==> src/rtl/sevenseg_reader.sv <==
// Seven-segment line reader: synchronizes and debounces the segment lines, then decodes them to a hex digit.
// Optional decimal-point channel is enabled by defining SEVENSEG_READER_DP_EN.
module sevenseg_reader #(
   parameter int unsigned STABLE_CYCLES = 4,
   parameter bit          ACTIVE_LOW    = 1'b1
) (
   input  logic       clk,
   input  logic       rst_n,
   input  logic [6:0] seg_in,
`ifdef SEVENSEG_READER_DP_EN
   input  logic       seg_dp,
   output logic       digit_dp,
`endif
   output logic [3:0] digit,
   output logic       pattern_err,
   output logic       digit_valid,
   input  logic       digit_ready,
   output logic       overrun
);

`ifdef SEVENSEG_READER_DP_EN
   localparam int W = 8;
`else
   localparam int W = 7;
`endif
   localparam logic [7:0] STABLE = 8'(STABLE_CYCLES);

   localparam logic [1:0] ST_SETTLE = 2'd0;
   localparam logic [1:0] ST_REPORT = 2'd1;
   localparam logic [1:0] ST_LOCKED = 2'd2;

   logic [W-1:0] seg_raw;
   logic [W-1:0] sync1_q, sync2_q;
   logic [W-1:0] lit;
   logic [W-1:0] pat_q;
   logic [W-1:0] last_q, last_d;
   logic [7:0]   cnt_q, cnt_d;
   logic [1:0]   state_q, state_d;
   logic [3:0]   digit_q, digit_d;
   logic         err_q, err_d;
   logic         valid_q, valid_d;
   logic         overrun_q, overrun_d;
   logic         changed, qualified, accept;
   logic [4:0]   dec;

`ifdef SEVENSEG_READER_DP_EN
   logic dp_q, dp_d;
   assign seg_raw  = {seg_dp, seg_in};
   assign digit_dp = dp_q;
`else
   assign seg_raw = seg_in;
`endif

   function automatic logic [4:0] decode(input logic [6:0] p);
      case (p)
         7'h3F:   decode = 5'h00;
         7'h06:   decode = 5'h01;
         7'h5B:   decode = 5'h02;
         7'h4F:   decode = 5'h03;
         7'h66:   decode = 5'h04;
         7'h6D:   decode = 5'h05;
         7'h7D:   decode = 5'h06;
         7'h07:   decode = 5'h07;
         7'h7F:   decode = 5'h08;
         7'h6F:   decode = 5'h09;
         7'h77:   decode = 5'h0A;
         7'h7C:   decode = 5'h0B;
         7'h39:   decode = 5'h0C;
         7'h5E:   decode = 5'h0D;
         7'h79:   decode = 5'h0E;
         7'h71:   decode = 5'h0F;
         default: decode = 5'h10;
      endcase
   endfunction

   assign lit       = ACTIVE_LOW ? ~sync2_q : sync2_q;
   assign changed   = (lit != pat_q);
   assign qualified = (cnt_q == STABLE);
   assign accept    = valid_q && digit_ready;
   assign dec       = decode(pat_q[6:0]);
   assign cnt_d     = changed ? 8'd1 : (qualified ? cnt_q : cnt_q + 8'd1);

   // pat_q is the previous cycle's lit; cnt_q counts how long it has been held.
   always_ff @(posedge clk or negedge rst_n) begin
      if (!rst_n) begin
         sync1_q <= '0;
         sync2_q <= '0;
         pat_q   <= '0;
         cnt_q   <= '0;
      end else begin
         // NOTE: non-blocking assignments let every flop sample the pre-edge value, so the chain really is two stages.
         sync1_q <= seg_raw;
         sync2_q <= sync1_q;
         pat_q   <= lit;
         cnt_q   <= cnt_d;
      end
   end

   always_comb begin
      // NOTE: every output of this block gets a default first, otherwise unassigned paths infer latches.
      state_d   = state_q;
      digit_d   = digit_q;
      err_d     = err_q;
      valid_d   = valid_q;
      overrun_d = overrun_q;
      last_d    = last_q;
`ifdef SEVENSEG_READER_DP_EN
      dp_d      = dp_q;
`endif
      case (state_q)
         ST_SETTLE: begin
            if (qualified) begin
               if (pat_q == '0) begin
                  last_d  = '0;
                  state_d = ST_LOCKED;
               end else if (pat_q == last_q) begin
                  state_d = ST_LOCKED;
               end else begin
                  digit_d = dec[3:0];
                  err_d   = dec[4];
                  valid_d = 1'b1;
                  last_d  = pat_q;
`ifdef SEVENSEG_READER_DP_EN
                  dp_d    = pat_q[7];
`endif
                  state_d = ST_REPORT;
               end
            end
         end
         ST_REPORT: begin
            if (accept) begin
               valid_d = 1'b0;
               // Any doubt about what is on the lines sends us back to SETTLE for a fresh look.
               state_d = (qualified && !changed && pat_q == last_q) ? ST_LOCKED : ST_SETTLE;
            end else if (qualified && pat_q != '0 && pat_q != last_q) begin
               overrun_d = 1'b1;
               last_d    = pat_q;
            end
         end
         ST_LOCKED: begin
            if (changed) state_d = ST_SETTLE;
         end
         default: state_d = ST_SETTLE;
      endcase
   end

   always_ff @(posedge clk or negedge rst_n) begin
      if (!rst_n) begin
         state_q   <= ST_SETTLE;
         digit_q   <= 4'd0;
         err_q     <= 1'b0;
         valid_q   <= 1'b0;
         overrun_q <= 1'b0;
         last_q    <= '0;
`ifdef SEVENSEG_READER_DP_EN
         dp_q      <= 1'b0;
`endif
      end else begin
         state_q   <= state_d;
         digit_q   <= digit_d;
         err_q     <= err_d;
         valid_q   <= valid_d;
         overrun_q <= overrun_d;
         last_q    <= last_d;
`ifdef SEVENSEG_READER_DP_EN
         dp_q      <= dp_d;
`endif
      end
   end

   assign digit       = digit_q;
   assign pattern_err = err_q;
   assign digit_valid = valid_q;
   assign overrun     = overrun_q;

endmodule

==> config.mk <==
export PLATFORM = asap7
export DESIGN_NAME = sevenseg_reader
export DESIGN_NICKNAME = d
export VERILOG_FILES = /design/src/rtl/sevenseg_reader.sv
export SDC_FILE = /design/constraint.sdc
export NUM_CORES = 1
export LEC_CHECK = 0
export BUFFER_PORTS_ARGS = -buffer_cell BUFx2_ASAP7_75t_R
export CAP_MARGIN = 25
export CORE_MARGIN = 3
export CORE_UTILIZATION = 55
export CORNER = BC
export CTS_CLUSTER_DIAMETER = 8
export DETAILED_ROUTE_END_ITERATION = 16
export PLACE_DENSITY = 0.75
export SKIP_LAST_GASP = 1
export SLEW_MARGIN = 20
export SYNTH_ARGS = -nofsm -noshare
export SYNTH_HDL_FRONTEND = slang
export SYNTH_SLANG_ARGS = --single-unit
==> constraint.sdc <==
# times in ps, capacitances in fF
create_clock -name clk -period 480 [get_ports clk]
set_clock_uncertainty 10 [all_clocks]
set_input_delay 72 -clock clk [delete_from_list [all_inputs] [get_ports clk]]
set_output_delay 72 -clock clk [all_outputs]
set_load 2 [all_outputs]
Yosys cells after proc, flatten, opt, wreduce, memory -nomap -nowiden
Cells that the tools add are included.

Register bits after elaboration: 45. Output and inout bits: 7. Logic and storage cells: 82.

$add $sub $neg: 1. Equal/unequal tests: 31. Multiplexer cells: 21. Bitwise gates (word level): 4. Reduce and logical (&&, ||, !) cells: 15.

Operators with widths (number): == test 7 bit (second input constant) (12); one-hot mux 5 bit (16 select lines) (1); two-way mux 7 bit (5); two-way mux 8 bit (2); != test 2 bit (second input constant) (8); == test 7 x 3 -> 1 bit (second input constant) (2); == test 7 x 6 -> 1 bit (second input constant) (2); != test 7 bit (2); one-hot mux 7 bit (2 select lines) (1); two-way mux 2 bit (6); AND reduction 5 bit (2); adder 8 x 1 -> 8 bit (second input constant) (1); == test 8 x 3 -> 1 bit (second input constant) (1); == test 7 bit (1); zero test 7 bit (1); inverter 7 bit (1); nonzero test 7 bit (1); one-hot mux 2 bit (3 select lines) (1); AND reduction 3 bit (2); logical AND 1 bit (5); two-way mux 1 bit (4); AND reduction 4 bit (1); != test 3 bit (second input constant) (1); inverter 1 bit (3); other kinds (6) (6).

Longest topological paths before layout
Gate-level depths: netlist (run 1).

Word-level depth: 8. Depth in mapped cells: 7. Depth with buffers taken out: 5.

Worst setup path before layout (run 1)
Ideal clock, no wire load.

Path kind: register to register. Start: reg pat_q[6]. End: reg state_q[1]. Library setup time: 14.8 ps. Arrival time: 183.7 ps. Path slack: 271.5 ps. Stages on the path, launching flop included: 7. Buffers on the path: 1. Clock period less this slack: 208.5 ps. Path through: DFFASRHQNx1 > XOR2x2 > AND4x1 > AND4x1 > BUFx6f > AND5x1 > AO221x2.

Cells in the longest elaborated chain, start to end: 7. Elaborated cells between the ends (all ways): 14. Classes of those cells: eq/ne: 3; mux: 6; reduce/logical: 5.

Ends and longest elaborated chain: start, declared (RTL line 35) `logic [W-1:0] pat_q;`; start signal, assigned (RTL line 94) `pat_q <= lit;`; != test 7 bit (RTL line 77) `assign changed = (lit != pat_q);`; zero test 1 bit (RTL line 134) `state_d = (qualified && !changed && pat_q == last_q) ? ST_LOCKED : ST_SETTLE;`; logical AND 1 bit (2 in series) (RTL line 134); two-way mux 2 bit (RTL line 134); two-way mux 2 bit (RTL line 131) `if (accept) begin`; one-hot mux 2 bit (3 select lines) (RTL line 110) `case (state_q)`; end signal, assigned (RTL line 159) `state_q <= state_d;`; end, declared (RTL line 38) `logic [1:0] state_q, state_d;`.

Parallel ways exist; a longest one is shown, timed or not. The select of a mux whose other input is x is not followed. A chain may end at the register's enable or synchronous reset.

Worst setup path in the final report (run 1)
Start: reg pat_q[0]. End: reg last_q[4].

Cells in the longest elaborated chain, start to end: 5. Elaborated cells between the ends (all ways): 12. Classes of those cells: eq/ne: 4; mux: 3; reduce/logical: 5.

Ends and longest elaborated chain: nonzero test 7 bit (RTL line 135) `end else if (qualified && pat_q != '0 && pat_q != last_q) begin`; logical AND 1 bit (2 in series) (RTL line 135); != test 2 bit (no line); AND reduction 5 bit (no line); end signal, assigned (RTL line 164) `last_q <= last_d;`; end, declared (RTL line 36) `logic [W-1:0] last_q, last_d;`.

Parallel ways exist; a longest one is shown, timed or not. The select of a mux whose other input is x is not followed.

==> results of run 1 <==
==> cell type report <==
type | instances | area share [%]
clock buffers | 5 | 0.950
inverters | 27 | 3.08
repair buffers | 16 | 3.04
multi-input cells | 132 | 37.7
tie cells | 45 | 5.13
well taps | 56 | 4.26
clock inverters | 3 | 1.37
flip-flops and latches | 45 | 44.5
==> power groups by stage <==
stage | logic (uW) | clock network (uW) | registers [uW]
detailed placement | 21.2 | 0 | 114
CTS | 21.2 | 74.2 | 111
global placement | 21.1 | 0 | 114
finish | 21.4 | 72.4 | 111
floorplan | 21.5 | 0 | 110
global route | 22.8 | 77.5 | 112
==> worst max-delay path, stage by stage (launching register included) <==
cell and delay (ps):
DFFASRHQNx1 88, XNOR2x2 32, AND3x1 27, AO32x1 40, NOR2x2 27, AOI21x1 14
==> flip-flops by register name, summed over array words and instances, names as in the netlist <==
| name | cells |
|---|---|
| last_q | 7 |
| pat_q | 7 |
| sync2_q | 7 |
| pattern_err | 1 |
| digit_valid | 1 |
| state_q | 2 |
| sync1_q | 7 |
| overrun | 1 |
| cnt_q | 8 |
| digit | 4 |
==> kinds of logic after synthesis <==
kind of cell | Yosys count | synth area share, %
DFF | 45 | 50.5
xor gates and xnor gates | 16 | 7.68
and+or+nand+nor | 74 | 21.5
AOI/OAI and AO/OA | 42 | 13.7
other | 1 | 0.129
buffers and inverters | 38 | 6.56
==> path summary, 6_finish.rpt <==
kind                                         endpoint                  from
worst min register to register     pat_q[2]$_DFF_PN0_  sync2_q[2]$_DFF_PN0_
worst max-delay path            last_q[4]$_DFFE_PN0P_    pat_q[0]$_DFF_PN0_
max in group asynchronous       last_q[1]$_DFFE_PN0P_                 rst_n
worst min-delay path             sync1_q[6]$_DFF_PN0_             seg_in[6]
worst max register to register  last_q[4]$_DFFE_PN0P_    pat_q[0]$_DFF_PN0_
min in group asynchronous        digit[2]$_DFFE_PN0P_                 rst_n
==> Yosys cell counts, types with 2 or more instances <==
library cell	number
DFFASRHQNx1	45
INVx1	27
OA21x2	12
AND3x1	11
OR4x1	11
AOI21x1	10
AND2x2	9
NAND2x1	9
OR3x1	9
AO21x1	8
AND5x1	7
XNOR2x2	7
XOR2x2	7
AND4x1	6
BUFx2	5
OAI21x1	5
OR2x2	5
BUFx3	3
NOR2x1	3
AO32x1	2
AOI22x1	2
BUFx6f	2
XOR2x1	2
==> metal layers <==
| layer | global-route usage (%) | vias to the layer above | share of wire [%] |
|---|---|---|---|
| M7 | 0 | - | 0 |
| M6 | 0 | 0 | 0 |
| M5 | 1.04 | 0 | 2.5 |
| M4 | 1.78 | 14 | 12 |
| M3 | 7.21 | 139 | 49 |
| M2 | 7.73 | 1175 | 36 |
| M1 | - | 807 | - |
==> through the flow <==
stage	power [uW]	util (%)	hold WS, ps	instance area, um2
6_report	205	65.3	14.3	38.4
3_5_place_dp	135	63.7	21.1	37.5
4_1_cts	207	65.3	13.3	38.4
2_1_floorplan	131	-	20.2	35.7
3_3_place_gp	135	63.7	20.6	37.5
5_1_grt	212	65.3	10.7	38.4
==> flow_summary.yaml, run 1 <==
placement:
  gp_congestion: 0.547
  dp_cells: 321
  io_buffers: 16
  post-dp-hpwl_um: 418
  place_ws_ps: 229
drt:
  drc: 0
  num_vias: 2135
  wl_m3_um: 275
  firstDrtPassIters: 2
  wl_per_cell_um: 1.69
  routed-wl-m4_um: 66
  drt_first_iter_violations: 73
  route.detailed.vias_per_inst: 6.49
  antenna_left: 0
  drt-total-wl_um: 556
  drt-m2-wl_um: 199
worst_setup_path:
  crit_arrival_ps: 277
  r2r_cells: 5
  crit_type: "register to register"
  critPathMaxFanout: 17
  crit_path_end_kind: "register"
  start_kind: "register"
  r2r_slack_ps: 222
  crit_required_ps: 499
die:
  initial_core_util_pct: 57.5
  fp-row-count: 28
  io_pins: 17
  die_w_um: 13.8
  die-area_um2: 191
  die_h_um: 13.8
  coreArea_um2: 58.8
yosys:
  ys_seq_area_share_pct: 50.5
  synthTopCellsByArea: "DFFASRHQNx1 50%, OA21x2 3.6%, INVx1 3.5%"
  yosysWarnings: 1
  synth_seq_cells: 45
  async_flop_share_pct: 100
  synth.distinct_cells: 32
  syn_inst: 216
  synth_ff_type: "DFFASRHQNx1"
  synth_area_leader_cell: "DFFASRHQNx1"
  postSynthAreaPerCell_um2: 0.156
  syn_area_um2: 33.8
  synth_top_area_share_pct: 50.5
cts:
  cts_resized: 0
  cts_setup_buffers: 0
  clk_pin_slew_worst_paths_ps: 34
  root_buffer: "BUFx2"
  cts.sinks: 45
  clock_path_buffers: 2
  hold_buffers: 0
  cts_buffers: 5
  htreeDepth: 2
  clock_latency_ps: 43
  cts_tree: "done"
hold_path:
  min_path_cells: 1
  hold_class: "primary input to register"
power:
  internal_power_uw: 134
  leakage_uw: 0.0193
  p_per_area_mw_per_mm2: 5340
  vdd_ir_drop_max_mv: 1.91
  power_frac_comb_pct: 10.4
  sequentialPowerShare_pct: 54.3
  p_sw_share_pct: 34.5
  switchingPower_uw: 70.7
  clock_power_share_pct: 35.3
timing:
  min_period_ps: 258
  worst_slack_ps: 222
  maxSlewViolCount: 0
  final_hold_viol_count: 0
  max_slew_margin_pct: 53.4
  finalCritPeriodShare_pct: 53.8
  setup_tns_ps: 0
  rsz0062_at_grt: "no"
  fmax_mhz: 3870
  worst_slew_pin_slew_ps: 149
  setup_viol: 0
global_routing:
  grt_pass1_wl_um: 933
  grt_max_degree: 46
  grt_overflow: 0
  grtUsageTotal_pct: 3.65
  grt_pass1_vias: 1954
cells_and_area:
  regArea_um2: 17.1
  final_cell_mix: "45 x DFFASRHQNx1, 45 x TIEHIx1, 27 x INVx1"
  nFillCells: 292
  nets: 282
  num_antenna_cells: 0
  area.growth.synth_to_final_pct: 13.6
  drive_above_1_share_pct: 25.6
  instances_no_fill: 329
  multi_input_area_um2: 14.5
status:
  status: "finished, final reports clean"
job:
  maxCapViolCount: 0
No activity file was read; power rests on OpenSTA's default activity.
==> inputs of run 2 (changes only) <==
- clock period: 480 -> 250 ps (I/O delays scaled with it)
==> run 2 against run 1 <==
  * Cell count up 6.7%
  * Combinational power rose to 2.6 times the previous value
  * Flip-flop and latch count unchanged
  * Critical path type unchanged
  * Critical endpoint is now pattern_err$_DFFE_PN0P_
  * Largest cell class unchanged
==> flow_summary.yaml, run 2 (synthesis results as in run 1) <==
timing:
  fmax_mhz: 4430
  setup_tns_ps: 0
  worst_slew_pin_slew_ps: 149
  final_hold_viol_count: 0
  rsz0062_at_grt: "no"
  min_period_ps: 226
  max_slew_margin_pct: 53.5
  maxSlewViolCount: 0
  finalCritPeriodShare_pct: 90.4
  worst_slack_ps: 24.0
  setup_viol: 0
die:
  io_pins: 17
  die-area_um2: 191
  initial_core_util_pct: 57.5
  coreArea_um2: 58.8
  die_h_um: 13.8
  fp-row-count: 28
  die_w_um: 13.8
drt:
  drt-total-wl_um: 561
  firstDrtPassIters: 4
  drt_first_iter_violations: 31
  antenna_left: 0
  drc: 0
  route.detailed.vias_per_inst: 6.13
  num_vias: 2151
  wl_per_cell_um: 1.60
placement:
  io_buffers: 16
  place_ws_ps: 33.3
  post-dp-hpwl_um: 434
  gp_congestion: 0.540
power:
  p_per_area_mw_per_mm2: 9950
  vdd_ir_drop_max_mv: 3.56
  leakage_uw: 0.0205
worst_setup_path:
  crit_path_end_kind: "register"
  r2r_cells: 6
  crit_arrival_ps: 246
  crit_type: "register to register"
  crit_required_ps: 270
  start_kind: "register"
  critPathMaxFanout: 13
cts:
  cts_buffers: 5
  clock_path_buffers: 2
  htreeDepth: 2
  cts.sinks: 45
  root_buffer: "BUFx2"
  clk_pin_slew_worst_paths_ps: 35
  clock_latency_ps: 43
  cts_tree: "done"
cells_and_area:
  multi_input_area_um2: 14.5
  regArea_um2: 17.1
  nFillCells: 312
  nets: 304
  area.growth.synth_to_final_pct: 18.6
  regMostFlops: "cnt_q"
  num_antenna_cells: 0
  drive_above_1_share_pct: 31.2
  final_cell_mix: "45 x DFFASRHQNx1, 45 x TIEHIx1, 35 x BUFx2"
  largest_reg_flops: 8
global_routing:
  grt_pass1_wl_um: 962
  grt_pass1_vias: 2035
  grt_overflow: 0
  grt_max_degree: 46
  grtUsageTotal_pct: 3.72
hold_path:
  hold_class: "primary input to async pin"
status:
  status: "finished, final reports clean"
job:
  maxCapViolCount: 0
-- run 2: worst paths after layout --
path | from | endpoint | slack, ps
max in group asynchronous | rst_n | sync2_q[1]$_DFF_PN0_ | 190
worst min register to register | sync2_q[4]$_DFF_PN0_ | pat_q[4]$_DFF_PN0_ | 20
min in group clk | seg_in[2] | sync1_q[2]$_DFF_PN0_ | 3
worst max-delay path | pat_q[0]$_DFF_PN0_ | pattern_err$_DFFE_PN0P_ | 24
worst min-delay path | rst_n | digit[1]$_DFFE_PN0P_ | 2
worst max register to register | pat_q[0]$_DFF_PN0_ | pattern_err$_DFFE_PN0P_ | 24
-- run 2: report_power, final --
group,leakage (uW),switching (uW),total [uW],internal [uW]
registers,0.00516,6.09,206,200
logic,0.0148,31.7,55.9,24.3
clock network,0.000458,98.4,137,38.2
-- run 2: through the flow --
step                      total power, uW  cell area (um2)  hold WS (ps)  cells  utilization (%)
after detailed placement              263             38.2          21.0    329             64.9
after global routing                  413             40.1         0.565    351             68.2
final                                 399             40.1          2.44    351             68.2
after CTS                             401             40.1          2.50    351             68.2
after global placement                263             38.2          20.7    329             64.9
after floorplan                       252             35.7          10.6    260                -
-- run 2: repair_timing --
action	4_1_cts	5_1_grt
hold buffers	14	0
setup buffers	0	0
endpoints found under the hold margin	7	0
gates resized for setup	0	0
-- run 2: final cells by class --
| cell class | instances | share of cell area, % |
|---|---|---|
| tie cells | 45 | 4.91 |
| repair buffers | 38 | 7.21 |
| inverters | 27 | 2.95 |
| well taps | 56 | 4.08 |
| clock inverters | 3 | 1.27 |
| flip-flops and latches | 45 | 42.6 |
| multi-input cells | 132 | 36.1 |
| clock buffers | 5 | 0.910 |
-- run 2: layer usage --
layer | track usage, % | routed length (um) | share of wire [%] | vias to the layer above
M1 | - | - | - | 851
M2 | 8.23 | 216 | 39 | 1185
M3 | 7.15 | 271 | 48 | 102
M4 | 1.65 | 58 | 10 | 13
M5 | 1.04 | 14 | 2.5 | 0
M6 | 0 | 0 | 0 | 0
M7 | 0 | 0 | 0 | -
-- run 2: worst max-delay path, cell delays in order (launching register included) --
cell         delay, ps
DFFASRHQNx1         64
BUFx3               29
INVx1               20
OR4x1               18
OA21x2              19
AND5x1              33
AO22x2              17
